**src/rtl/pci_pkg.sv**
```systemverilog
// Shared PCI master definitions: command/status codes, FSM encoding, burst limit.
// No logic; parity build option PCI_MST_PARITY_EN lives in pci_master_ctrl.
// Backpressure: n/a.
package pci_pkg;

    localparam int PCI_MAX_BURST = 15;

    localparam logic [3:0] CMD_MEM_READ  = 4'b0110;
    localparam logic [3:0] CMD_MEM_WRITE = 4'b0111;

    localparam logic [3:0] CBE_IDLE      = 4'b1111;
    localparam logic [3:0] CBE_ALL_BYTES = 4'b0000;

    typedef enum logic [1:0] {
        STAT_OK     = 2'b00,
        STAT_MABORT = 2'b01,
        STAT_TSTOP  = 2'b10
    } pci_status_t;

    typedef enum logic [2:0] {
        IDLE    = 3'd0,
        BUS_REQ = 3'd1,
        ADDR    = 3'd2,
        DATA    = 3'd3,
        TURN    = 3'd4
    } pci_state_t;

    // A zero length still moves one word; anything above the burst cap is trimmed.
    function automatic logic [3:0] clamp_len(input logic [3:0] len, input int cap);
        if (len == 4'd0) return 4'd1;
        if (int'(len) > cap) return 4'(cap);
        return len;
    endfunction

endpackage

```
**src/rtl/pci_mst_timer.sv**
```systemverilog
// DEVSEL# watchdog: counts clocks after the address phase, flags when no target claims.
// Latency: timeout asserts in the TIMEOUT-th clock after the start cycle.
// Backpressure: none; a sampled devsel=0 disarms it until the next start.
module pci_mst_timer #(
    parameter int TIMEOUT = 5
) (
    input  logic clk,
    input  logic rst,
    input  logic start,
    input  logic devsel,
    output logic timeout
);
    import pci_pkg::*;

    localparam int W = $clog2(TIMEOUT + 1);

    logic [W-1:0] cnt;
    logic         armed;

    always_ff @(posedge clk or negedge rst) begin
        if (!rst) begin
            cnt   <= '0;
            armed <= 1'b0;
        end else if (start) begin
            cnt   <= W'(1);
            armed <= 1'b1;
        end else if (armed) begin
            if (!devsel) begin
                armed <= 1'b0;
            end else if (cnt != W'(TIMEOUT)) begin
                cnt <= cnt + 1'b1;
            end
        end
    end

    assign timeout = armed && (cnt == W'(TIMEOUT));

endmodule

```
**src/rtl/pci_master_ctrl.sv**
```systemverilog
// PCI bus master: one burst memory read/write per start pulse; optional parity via PCI_MST_PARITY_EN.
// Latency: BUS_REQ the clock after start, ADDR once the bus is idle+granted, done one clock after TURN.
// Backpressure: target wait states (TRDY#) stall data phases; STOP# or DEVSEL# timeout end the burst.
module pci_master_ctrl
    import pci_pkg::*;
#(
    parameter int MAX_BURST      = 8,
    parameter int DEVSEL_TIMEOUT = 5
) (
    input  logic        clk,
    input  logic        rst,
    input  logic        start,
    input  logic [3:0]  cmd,
    input  logic [31:0] start_addr,
    input  logic [3:0]  length,
    input  logic [31:0] wr_data,
    output logic        wr_data_req,
    output logic [31:0] rd_data,
    output logic        rd_valid,
    output logic        busy,
    output logic        done,
    output logic [1:0]  status,
    output logic        req,
    input  logic        gnt,
    output logic        frame_out,
    output logic        frame_oe,
    output logic        irdy_out,
    output logic        irdy_oe,
    input  logic        frame_in,
    input  logic        irdy_in,
    input  logic        trdy,
    input  logic        devsel,
    input  logic        stop,
    output logic [31:0] ad_out,
    output logic        ad_oe,
    output logic [3:0]  cbe_out,
`ifdef PCI_MST_PARITY_EN
    output logic        par_out,
    output logic        par_oe,
    input  logic        par_in,
    output logic        perr,
`endif
    input  logic [31:0] ad_in
);

    localparam int BURST_CAP = (MAX_BURST < 1) ? 1 :
                               (MAX_BURST > PCI_MAX_BURST) ? PCI_MAX_BURST : MAX_BURST;

    pci_state_t  state, state_nxt;
    pci_status_t status_q, end_status;
    logic [3:0]  cmd_q;
    logic [31:0] addr_q;
    logic [3:0]  rem_q;
    logic        is_write;
    logic        phase_done;
    logic        timeout;
    logic        timer_start;

    assign is_write    = (cmd_q == CMD_MEM_WRITE);
    assign timer_start = (state == ADDR);
    assign status      = status_q;

    pci_mst_timer #(
        .TIMEOUT (DEVSEL_TIMEOUT)
    ) u_timer (
        .clk     (clk),
        .rst     (rst),
        .start   (timer_start),
        .devsel  (devsel),
        .timeout (timeout)
    );

    always_comb begin
        state_nxt   = state;
        end_status  = STAT_OK;
        busy        = 1'b1;
        req         = 1'b1;
        frame_out   = 1'b1;
        frame_oe    = 1'b0;
        irdy_out    = 1'b1;
        irdy_oe     = 1'b0;
        ad_out      = '0;
        ad_oe       = 1'b0;
        cbe_out     = CBE_IDLE;
        phase_done  = 1'b0;
        wr_data_req = 1'b0;

        unique case (state)
            IDLE: begin
                busy = 1'b0;
                if (start) state_nxt = BUS_REQ;
            end
            BUS_REQ: begin
                req = 1'b0;
                if (!gnt && frame_in && irdy_in) state_nxt = ADDR;
            end
            ADDR: begin
                frame_out = 1'b0;
                frame_oe  = 1'b1;
                irdy_oe   = 1'b1;
                ad_out    = addr_q;
                ad_oe     = 1'b1;
                cbe_out   = cmd_q;
                state_nxt = DATA;
            end
            DATA: begin
                // FRAME# rises on the last phase, or as soon as no target has claimed the cycle
                frame_out   = (rem_q == 4'd1) || timeout;
                frame_oe    = 1'b1;
                irdy_out    = 1'b0;
                irdy_oe     = 1'b1;
                cbe_out     = CBE_ALL_BYTES;
                if (is_write) begin
                    ad_out = wr_data;
                    ad_oe  = 1'b1;
                end
                phase_done  = !trdy && !timeout;
                wr_data_req = phase_done && is_write;
                if (timeout) begin
                    state_nxt  = TURN;
                    end_status = STAT_MABORT;
                end else if (phase_done && rem_q == 4'd1) begin
                    state_nxt  = TURN;
                end else if (!stop) begin
                    state_nxt  = TURN;
                    end_status = STAT_TSTOP;
                end
            end
            TURN: begin
                frame_oe  = 1'b1;
                irdy_oe   = 1'b1;
                state_nxt = IDLE;
            end
            default: state_nxt = IDLE;
        endcase
    end

    always_ff @(posedge clk or negedge rst) begin
        if (!rst) begin
            state    <= IDLE;
            status_q <= STAT_OK;
            cmd_q    <= CBE_IDLE;
            addr_q   <= '0;
            rem_q    <= '0;
            done     <= 1'b0;
            rd_valid <= 1'b0;
            rd_data  <= '0;
        end else begin
            state    <= state_nxt;
            done     <= (state == TURN);
            rd_valid <= phase_done && !is_write;
            if (state == IDLE && start) begin
                cmd_q    <= cmd;
                addr_q   <= start_addr;
                rem_q    <= clamp_len(length, BURST_CAP);
                status_q <= STAT_OK;
            end
            if (phase_done) rem_q <= rem_q - 4'd1;
            if (phase_done && !is_write) rd_data <= ad_in;
            if (state == DATA && state_nxt == TURN) status_q <= end_status;
        end
    end

`ifdef PCI_MST_PARITY_EN
    logic par_chk;
    logic par_exp;

    // PAR trails AD by one clock on the bus, so both drive and check are registered one behind.
    always_ff @(posedge clk or negedge rst) begin
        if (!rst) begin
            par_out <= 1'b0;
            par_oe  <= 1'b0;
            par_chk <= 1'b0;
            par_exp <= 1'b0;
        end else begin
            par_out <= ^{ad_out, cbe_out};
            par_oe  <= ad_oe;
            par_chk <= phase_done && !is_write;
            par_exp <= ^{ad_in, cbe_out};
        end
    end

    assign perr = par_chk && (par_in != par_exp);
`endif

endmodule

```
**config.mk**
```make
export PLATFORM = asap7
export DESIGN_NAME = pci_master_ctrl
export DESIGN_NICKNAME = d
export VERILOG_FILES = /design/src/rtl/pci_pkg.sv /design/src/rtl/pci_mst_timer.sv /design/src/rtl/pci_master_ctrl.sv
export SDC_FILE = /design/constraint.sdc
export NUM_CORES = 1
export LEC_CHECK = 0
export ABC_AREA = 1
export ABC_CLOCK_PERIOD_IN_PS = 237
export BUFFER_PORTS_ARGS = -buffer_cell BUFx3_ASAP7_75t_R
export CORE_UTILIZATION = 46
export CORNER = BC
export CTS_CLUSTER_SIZE = 20
export DETAILED_ROUTE_END_ITERATION = 12
export PLACE_DENSITY = 0.79
export SYNTH_ARGS = -nofsm -noshare
export SYNTH_HDL_FRONTEND = slang
export SYNTH_SLANG_ARGS = --single-unit
```
**constraint.sdc**
```tcl
# times in ps, capacitances in fF
create_clock -name clk -period 237 [get_ports clk]
set_clock_uncertainty 15 [all_clocks]
set_input_delay 35.55 -clock clk [delete_from_list [all_inputs] [get_ports clk]]
set_output_delay 35.55 -clock clk [all_outputs]
set_load 2 [all_outputs]
```
==> results of run 1 <==
-- tightest hold or removal path, cell delays in order --
cell	delay, ps
BUFx2	10
BUFx2	12
BUFx3	28
-- final timing paths --
check / start / end / slack (ps) / cells after the start
min reg2reg: status[1]$_DFFE_PN0P_ / status[1]$_DFFE_PN0P_ / 23 / 1
min: rst / addr_q[31]$_DFFE_PN0P_ / 4 / 3
max in group asynchronous: rst / u_timer.cnt[1]$_DFFE_PN0P_ / 123 / 4
max: state[2]$_DFF_PN0_ / ad_out[8] / -18 / 5
max reg2reg: state[2]$_DFF_PN0_ / rd_data[11]$_DFFE_PN0P_ / 3 / 11
min in group clk: start_addr[24] / addr_q[24]$_DFFE_PN0P_ / 4 / 4
-- area by class of cell --
class	count	area share [%]
repair buffers	357	30.1
clock inverters	2	0.142
multi-input cells	288	28.0
flip-flops and latches	83	30.5
well taps	88	2.49
inverters	90	3.93
clock buffers	13	1.27
tie cells	83	3.52
-- power by group --
group	switching, uW	internal [uW]	total [uW]
clock network	171	130	301
registers	102	848	949
logic	945	879	1820
-- flip-flops by register name, indices dropped and copies added, names as in the netlist --
signal,cells
rd_data,32
addr_q,32
status,2
done,1
u_timer.cnt,3
rd_valid,1
cmd_q,4
u_timer.armed,1
state,3
rem_q,4
-- through the flow --
stage                     util, %  total power (uW)  cells
after floorplan                 -              2110    576
after global placement       62.2              2510    841
after detailed placement     62.2              2540    841
after CTS                    70.8              3000    990
after global routing         72.3              3180   1004
final                        72.3              3070   1004
-- timing repair --
action                     in CTS  in global routing
hold buffers                  115                  3
setup endpoints to repair      36                 70
gates cloned                    2                  3
resized for setup              18                 20
pin swaps                       5                 16
setup buffers                  17                  9
hold endpoints to repair      114                  3
-- cells in the final DEF (no fill, tap or decap), types with 23 or more instances in the layout --
cell and instances:
AO32x1 32, DFFASRHQNx1 83, AND3x1 39, TIEHIx1 83
NAND2x2 23, BUFx3 221, AO21x1 47, BUFx2 121
INVx1 86, NAND2x1 92
-- metal layers --
metal	track usage [%]	vias up	part of all wire, %
M6	0	0	0
M7	0	-	0
M4	2.33	155	11
M2	22.3	3251	30
M5	5.45	0	7.7
M1	-	2324	-
M3	24.2	516	51
-- cell families after synthesis --
logic type      Yosys count  synth area share (%)
simple gates            185                  26.3
buf+inv                 122                  10.5
compound gates          100                  15.3
flops                    83                  47.1
xor+xnor                  3                 0.720
other cells               1                0.0655
==> flow_summary.toml, run 1 <==
[worst_setup_path]
arrival_ps = 204
critPathKind = "flop to primary output"
crit_path_end_kind = "primary output"
slowest_delay_ps = 56
cp.required_ps = 186
critPathLaunchType = "flop"
crit_slowest_cell = "DFFASRHQNx1"
critPathBufInv = 2
cp_max_fo = 16
path_cells = "NAND2x2 > NOR2x2 > BUFx6f > AO32x1 > BUFx3"
crit_family = "flip-flops"

[layout]
fin_area_um2 = 103
multiInputGateArea_um2 = 28.9
diodes = 0
syn2layout_area_growth_pct = 54.2
n_fill_cell = 684
drive_above_1_share_pct = 46.0
layout.nets = 1025
ff_latch_area_um2 = 31.5

[timing]
fin_crit_sh_pct = 107
finalMaxSlewViolations = 0
relSlewSlack_pct = 61.8
rsz0062_at_grt = "yes"
setup_viol_count_final = 36
hold_ws_ps = 3.54
hold_violations = 0
tightestPinTransition_ps = 122
fmax_ghz = 3.93
setup_tns_ps = -540
fin_crit_ps = 255
setup_ws_ps = -17.6

[die]
initial_utilization_pct = 46.9
die-area_um2 = 197
io_pins = 193
rows = 44
core_region_area_um2 = 142
die_h_um = 14.0
die_w_um = 14.0

[cts]
numCtsBuffers = 9
cts.sinks = 83
cts-root-buf = "BUFx4"
clock_latency_ps = 47
htreeDepth = 3
cts_buffer_depth = 2
cts_tree = "done"
clk_transition_reported_paths_ps = 16

[hold_path]
hp-class = "primary input to async pin"

[synth]
syn_area_um2 = 66.8
synthFlopType = "DFFASRHQNx1"
synthTopCellsByCount = "NAND2x1 (99), INVx1 (89), DFFASRHQNx1 (83)"
async_reset_ff_share_pct = 100
ys_top_cells_by_area = "DFFASRHQNx1 (47%), NAND2x1 (13%), AO21x1 (6.2%)"
seq_area_frac_synth_pct = 47.1
synth.avg_cell_area_um2 = 0.135
yosys_warnings = 1
synth_seq_cells = 83
postSynthCellCount = 494
synth.distinct_cells = 27
synth_top_area_share_pct = 47.1
yosys.area.top_type = "DFFASRHQNx1"
synth.most_common_cell = "NAND2x1"

[grt]
track_usage_pct = 11.1
grt_pass1_wl_mm = 2.82
grt_pass1_vias = 6088
grt_max_degree = 39
gr-total-overflow = 0

[drt]
wl_m4_um = 202
drc_errors = 0
ant_nets = 0
post_drt_wl_per_cell_um = 1.80
dr.pass1.iters = 4
via_per_inst = 6.22
wl_mm = 1.81
drt_iter0_drc = 181
vias = 6246
m3_length_um = 929
wl_m2_um = 538

[power_and_ir_drop]
p_per_area_mw_per_mm2 = 29800
ir_drop_mv = 7.23
p_leak_uw = 0.0599

[placed_design]
dp_hpwl_mm = 1.23
post-place-ws_ps = 5.51
portBuffers = 192
dpl_cell_area_um2 = 88.6
gp_congestion = 0.559

[run_status]
violations = "setup timing"
status = "complete, but fails checks"

[run]
maxCapViolCount = 0
(Power assumes the default switching activity.)
==> inputs of run 2 (changes only) <==
HOLD_SLACK_MARGIN = 5.0   (was default)
==> run 2 against run 1 <==
The flow still finishes with violations (setup timing). Global-route usage rose by 0.37 points. Highest routed layer unchanged. Combinational power rose by 3%. Flip-flop and latch count did not move. Largest power group unchanged. Register-to-register slack got worse by 13 ps. Maximum frequency fell by 0.53%. Critical path type unchanged.
==> flow_summary.toml, run 2 (synthesized netlist as in run 1, its figures left out) <==
[placed_design]
portBuffers = 192
post-place-ws_ps = 5.51
dp_hpwl_mm = 1.23
place_inst = 841
gp_congestion = 0.559

[timing]
fin_crit_sh_pct = 108
hold_violations = 0
setup_ws_ps = -18.9
setup_tns_ps = -661
hold_ws_ps = 6.32
fin_crit_ps = 256
relSlewSlack_pct = 57.3
setup_viol_count_final = 48
rsz0062_at_grt = "yes"
finalMaxSlewViolations = 0
fmax_ghz = 3.91
tightestPinTransition_ps = 137

[layout]
n_fill_cell = 639
drive_above_1_share_pct = 48.3
layout_common_cells = "BUFx3 (220), BUFx2 (158), NAND2x1 (90)"
syn2layout_area_growth_pct = 58.9
instances_no_fill = 1044
diodes = 0
layout.nets = 1065
final_common_cell = "BUFx3"
reg_top3 = "addr_q: 32 flops, rd_data: 32 flops"

[grt]
track_usage_pct = 11.5
grt_pass1_wl_mm = 2.91
gr-total-overflow = 0
grt_max_degree = 39
grt_pass1_vias = 6286

[die]
initial_utilization_pct = 46.9
io_pins = 193
die-area_um2 = 197
die_h_um = 14.0
core_region_area_um2 = 142
rows = 44
die_w_um = 14.0

[worst_setup_path]
cp_max_fo = 8
critPathLaunchType = "flop"
crit_path_end_kind = "primary output"
arrival_ps = 205
cp.required_ps = 186
crit_slowest_cell = "DFFASRHQNx1"
slowest_delay_ps = 53
path_cells = "NAND2x2 > NOR2x2 > BUFx6f > AO32x1 > BUFx3"
critPathKind = "flop to primary output"

[cts]
clock_latency_ps = 48
clk_transition_reported_paths_ps = 18
cts_buffer_depth = 2
cts.sinks = 83
cts-root-buf = "BUFx4"
numCtsBuffers = 9
htreeDepth = 3
cts_tree = "done"

[power_and_ir_drop]
ir_drop_mv = 7.76
p_per_area_mw_per_mm2 = 29400
p_leak_uw = 0.0621

[run_status]
violations = "setup timing"
status = "complete, but fails checks"

[hold_path]
hp-class = "primary input to flop"

[drt]
drc_errors = 0
wl_m2_um = 544
m3_length_um = 984
post_drt_wl_per_cell_um = 1.83
via_per_inst = 6.21
vias = 6481
wl_m4_um = 220
wl_mm = 1.91
ant_nets = 0
dr.pass1.iters = 4
drt_iter0_drc = 171

[run]
maxCapViolCount = 0
[run 2: cell count changes in the layout (fill, tap and decap cells not counted), moves of 2 or more]
cell     previous run  this run
NAND2x1            92        90
NAND2x2            23        25
BUFx12f             4         2
BUFx4f              2         4
BUFx2             121       158
BUFx6f              8        12
[run 2: power breakdown]
| part | total, uW | internal (uW) | switching [uW] |
|---|---|---|---|
| Combinational | 1870 | 903 | 962 |
| Sequential | 949 | 848 | 101 |
| Clock | 301 | 130 | 171 |
[run 2: critical path, delay by kind of cell, from the launching register on]
family / cells / cell delay, ps
compound gates: 1 / 24
buf+inv: 2 / 35
flops: 1 / 53
simple gates: 2 / 44
[run 2: worst paths after layout]
check,from,depth (start not counted),slack [ps],end
min in group asynchronous,rst,5,22,state[1]$_DFF_PN0_
max in group asynchronous,rst,5,130,rd_data[17]$_DFFE_PN0P_
worst max register to register,state[2]$_DFF_PN0_,10,-9,rd_data[9]$_DFFE_PN0P_
worst min register to register,status[1]$_DFFE_PN0P_,1,23,status[1]$_DFFE_PN0P_
worst min-delay path,ad_in[26],5,6,rd_data[26]$_DFFE_PN0P_
worst max-delay path,state[2]$_DFF_PN0_,5,-19,ad_out[23]
[run 2: area by class of cell]
cell class | count | area, um^2 | share of cell area [%]
tie | 83 | 3.63 | 3.42
clock inverter | 2 | 0.146 | 0.137
timing repair buffer | 397 | 34.0 | 32.0
multi-input combinational | 288 | 28.9 | 27.3
tap | 88 | 2.57 | 2.42
inverter | 90 | 4.07 | 3.83
sequential | 83 | 31.5 | 29.7
clock buffer | 13 | 1.31 | 1.24
[run 2: stage by stage]
stage,total power [uW],utilization (%),area (um^2)
6_report,3120,74.5,106
5_1_grt,3210,74.5,106
4_1_cts,3020,72.7,104
3_5_place_dp,2540,62.2,88.6
3_3_place_gp,2510,62.2,88.6
2_1_floorplan,2110,-,70.4
[run 2: repair_timing]
| action | 4_1_cts | 5_1_grt |
|---|---|---|
| hold buffers | 153 | 2 |
| setup buffers | 17 | 11 |
| setup endpoints to repair | 36 | 69 |
| hold endpoints to repair | 117 | 2 |
| gates cloned | 2 | 5 |
| resized for setup | 18 | 31 |
| pin swaps | 5 | 22 |
[run 2: routing by layer]
metal	GRT usage, %	vias up	share of wire (%)
M2	22.5	3355	28
M6	0	0	0
M4	2.55	174	12
M7	0	-	0
M3	25.1	548	51
M5	6.00	0	8.4
M1	-	2404	-
==> inputs of run 3 (changes only) <==
CORE_MARGIN = 1   (was default)
REMOVE_ABC_BUFFERS = 1   (was default)
==> run 3 against run 2 <==
The run still ends with setup timing unresolved. Critical path depth rose by 1. First-iteration DRC count fell by 32%. Core utilization rose by 1.0 points. Largest power group unchanged. Register-to-register slack improved by 13 ps. Critical endpoint is now ad_out[26]. Worst hold slack improved by 0.60 ps. Highest routed layer unchanged.
==> flow_summary.toml, run 3 (synthesized netlist as in run 1, its figures left out) <==
[grt]
track_usage_pct = 12.5
grt_pass1_wl_mm = 3.12
gr-total-overflow = 0
grt_pass1_vias = 6329
grt_max_degree = 38

[cts]
cts-root-buf = "BUFx4"
htreeDepth = 3
cts_tree = "done"
cts_buffer_depth = 2
clk_transition_reported_paths_ps = 19
clock_latency_ps = 48
numCtsBuffers = 9
cts.sinks = 83

[die]
rows = 44
die_w_um = 14.0
initial_utilization_pct = 46.9
core_region_area_um2 = 142
die-area_um2 = 197
io_pins = 193
die_h_um = 14.0

[layout]
final_common_cell = "BUFx3"
drive_above_1_share_pct = 48.5
layout.nets = 1077
diodes = 0
n_fill_cell = 626
reg_top3 = "addr_q: 32 flops, rd_data: 32 flops"
layout_common_cells = "BUFx3 (225), BUFx2 (160), NAND2x1 (98)"
syn2layout_area_growth_pct = 61.0

[power_and_ir_drop]
ir_drop_mv = 7.95
p_leak_uw = 0.0639
netSwitchingFraction_pct = 38.7
clkPwrFrac_pct = 12.2
power_frac_comb_pct = 58.4
power.share.sequential_pct = 29.4
p_per_area_mw_per_mm2 = 30200
p_int_uw = 1990
p_switching_uw = 1260

[hold_path]
hold_path_end = "rd_data[23]$_DFFE_PN0P_"
hold_path_depth = 5
hp-class = "primary input to flop"
hp-start = "ad_in[23]"

[timing]
tightestPinTransition_ps = 140
setup_tns_ps = -464
finalMaxSlewViolations = 0
relSlewSlack_pct = 56.1
hold_violations = 0
fin_crit_sh_pct = 107
fmax_ghz = 3.96
setup_viol_count_final = 40
setup_ws_ps = -15.4
hold_ws_ps = 6.92
rsz0062_at_grt = "yes"
fin_crit_ps = 252

[worst_setup_path]
cp.required_ps = 186
worstReg2RegStart = "state[1]$_DFF_PN0_"
arrival_ps = 202
rr_endpoint = "addr_q[31]$_DFFE_PN0P_"
r2r_setup_slack_ps = 4
critPathLaunchType = "flop"
cp_max_fo = 15
critPathKind = "flop to primary output"
r2r_cells = 8
crit_slowest_cell = "DFFASRHQNx1"
slowest_delay_ps = 47
crit_path_end_kind = "primary output"
path_cells = "INVx2 > NAND2x2 > NOR2x2 > BUFx6f > AO32x1 > BUFx3"

[run_status]
violations = "setup timing"
status = "complete, but fails checks"

[drt]
via_per_inst = 6.31
vias = 6665
wl_mm = 2.06
ant_nets = 0
drt_iter0_drc = 117
drc_errors = 0
dr.pass1.iters = 4
post_drt_wl_per_cell_um = 1.95

[placed_design]
portBuffers = 192
dp_hpwl_mm = 1.23
gp_congestion = 0.583

[run]
maxCapViolCount = 0
-- run 3: cell types whose count changed in the layout (fill, tap and decap cells not counted), sizes merged --
cell,previous run,this run
BUF,410,423
-- run 3: layer usage --
metal	GRT usage, %	wire [um]	up-vias	part of all wire, %
M1	-	-	2429	-
M2	26.5	633	3476	31
M3	26.1	1010	684	49
M4	5.02	341	76	17
M5	3.34	67	0	3.3
M6	0	0	0	0
M7	0	0	-	0
-- run 3: power groups by stage --
stage          logic (uW)  clock network [uW]  registers (uW)
3_3_place_gp         1540                   0             967
2_1_floorplan        1070                   0             968
6_report             1890                 396             954
3_5_place_dp         1560                   0             972
5_1_grt              1960                 410             964
4_1_cts              1780                 397             952
-- run 3: worst max path at each step --
stage / start / endpoint / slack (ps) / cells past startpoint
2_1_floorplan: state[0]$_DFF_PN0_ / status[0]$_DFFE_PN0P_ / -98 / 6
3_3_place_gp: state[2]$_DFF_PN0_ / ad_out[9] / 9 / 5
3_5_place_dp: state[2]$_DFF_PN0_ / ad_out[9] / 7 / 5
4_1_cts: state[1]$_DFF_PN0_ / ad_out[6] / -15 / 6
5_1_grt: state[2]$_DFF_PN0_ / wr_data_req / -22 / 8
6_report: state[1]$_DFF_PN0_ / ad_out[26] / -15 / 6
-- run 3: final cells by class --
| type | instances | area [um^2] | share of cell area [%] |
|---|---|---|---|
| clock inverters | 2 | 0.146 | 0.136 |
| tie cells | 83 | 3.63 | 3.38 |
| multi-input cells | 288 | 28.6 | 26.6 |
| repair buffers | 409 | 35.2 | 32.7 |
| clock buffers | 14 | 1.92 | 1.79 |
| inverters | 90 | 4.10 | 3.81 |
| flip-flops and latches | 83 | 31.5 | 29.3 |
| well taps | 88 | 2.57 | 2.39 |
-- run 3: critical path: cells and delay by family (launching register included) --
family	cells	cell delay, ps
simple gates	2	32
flops	1	47
compound gates	1	26
buf+inv	3	44
-- run 3: metrics by stage --
step | instances | total power (uW) | worst slack, ps | instance area, um^2 | util, %
final | 1057 | 3240 | -15.4 | 108 | 75.5
after global routing | 1057 | 3330 | -22.0 | 108 | 75.5
after CTS | 1039 | 3130 | -14.5 | 105 | 73.8
after detailed placement | 844 | 2530 | 6.68 | 88.9 | 62.4
after global placement | 844 | 2510 | 9.28 | 88.9 | 62.4
after floorplan | 544 | 2030 | -97.7 | 67.3 | -
-- run 3: repair_timing --
action	in CTS	in global routing
setup buffers	20	16
pin swaps	9	8
resized for setup	28	24
cloned	3	1
hold buffers	158	1
endpoints found under the setup margin	36	100
hold endpoints to repair	117	1
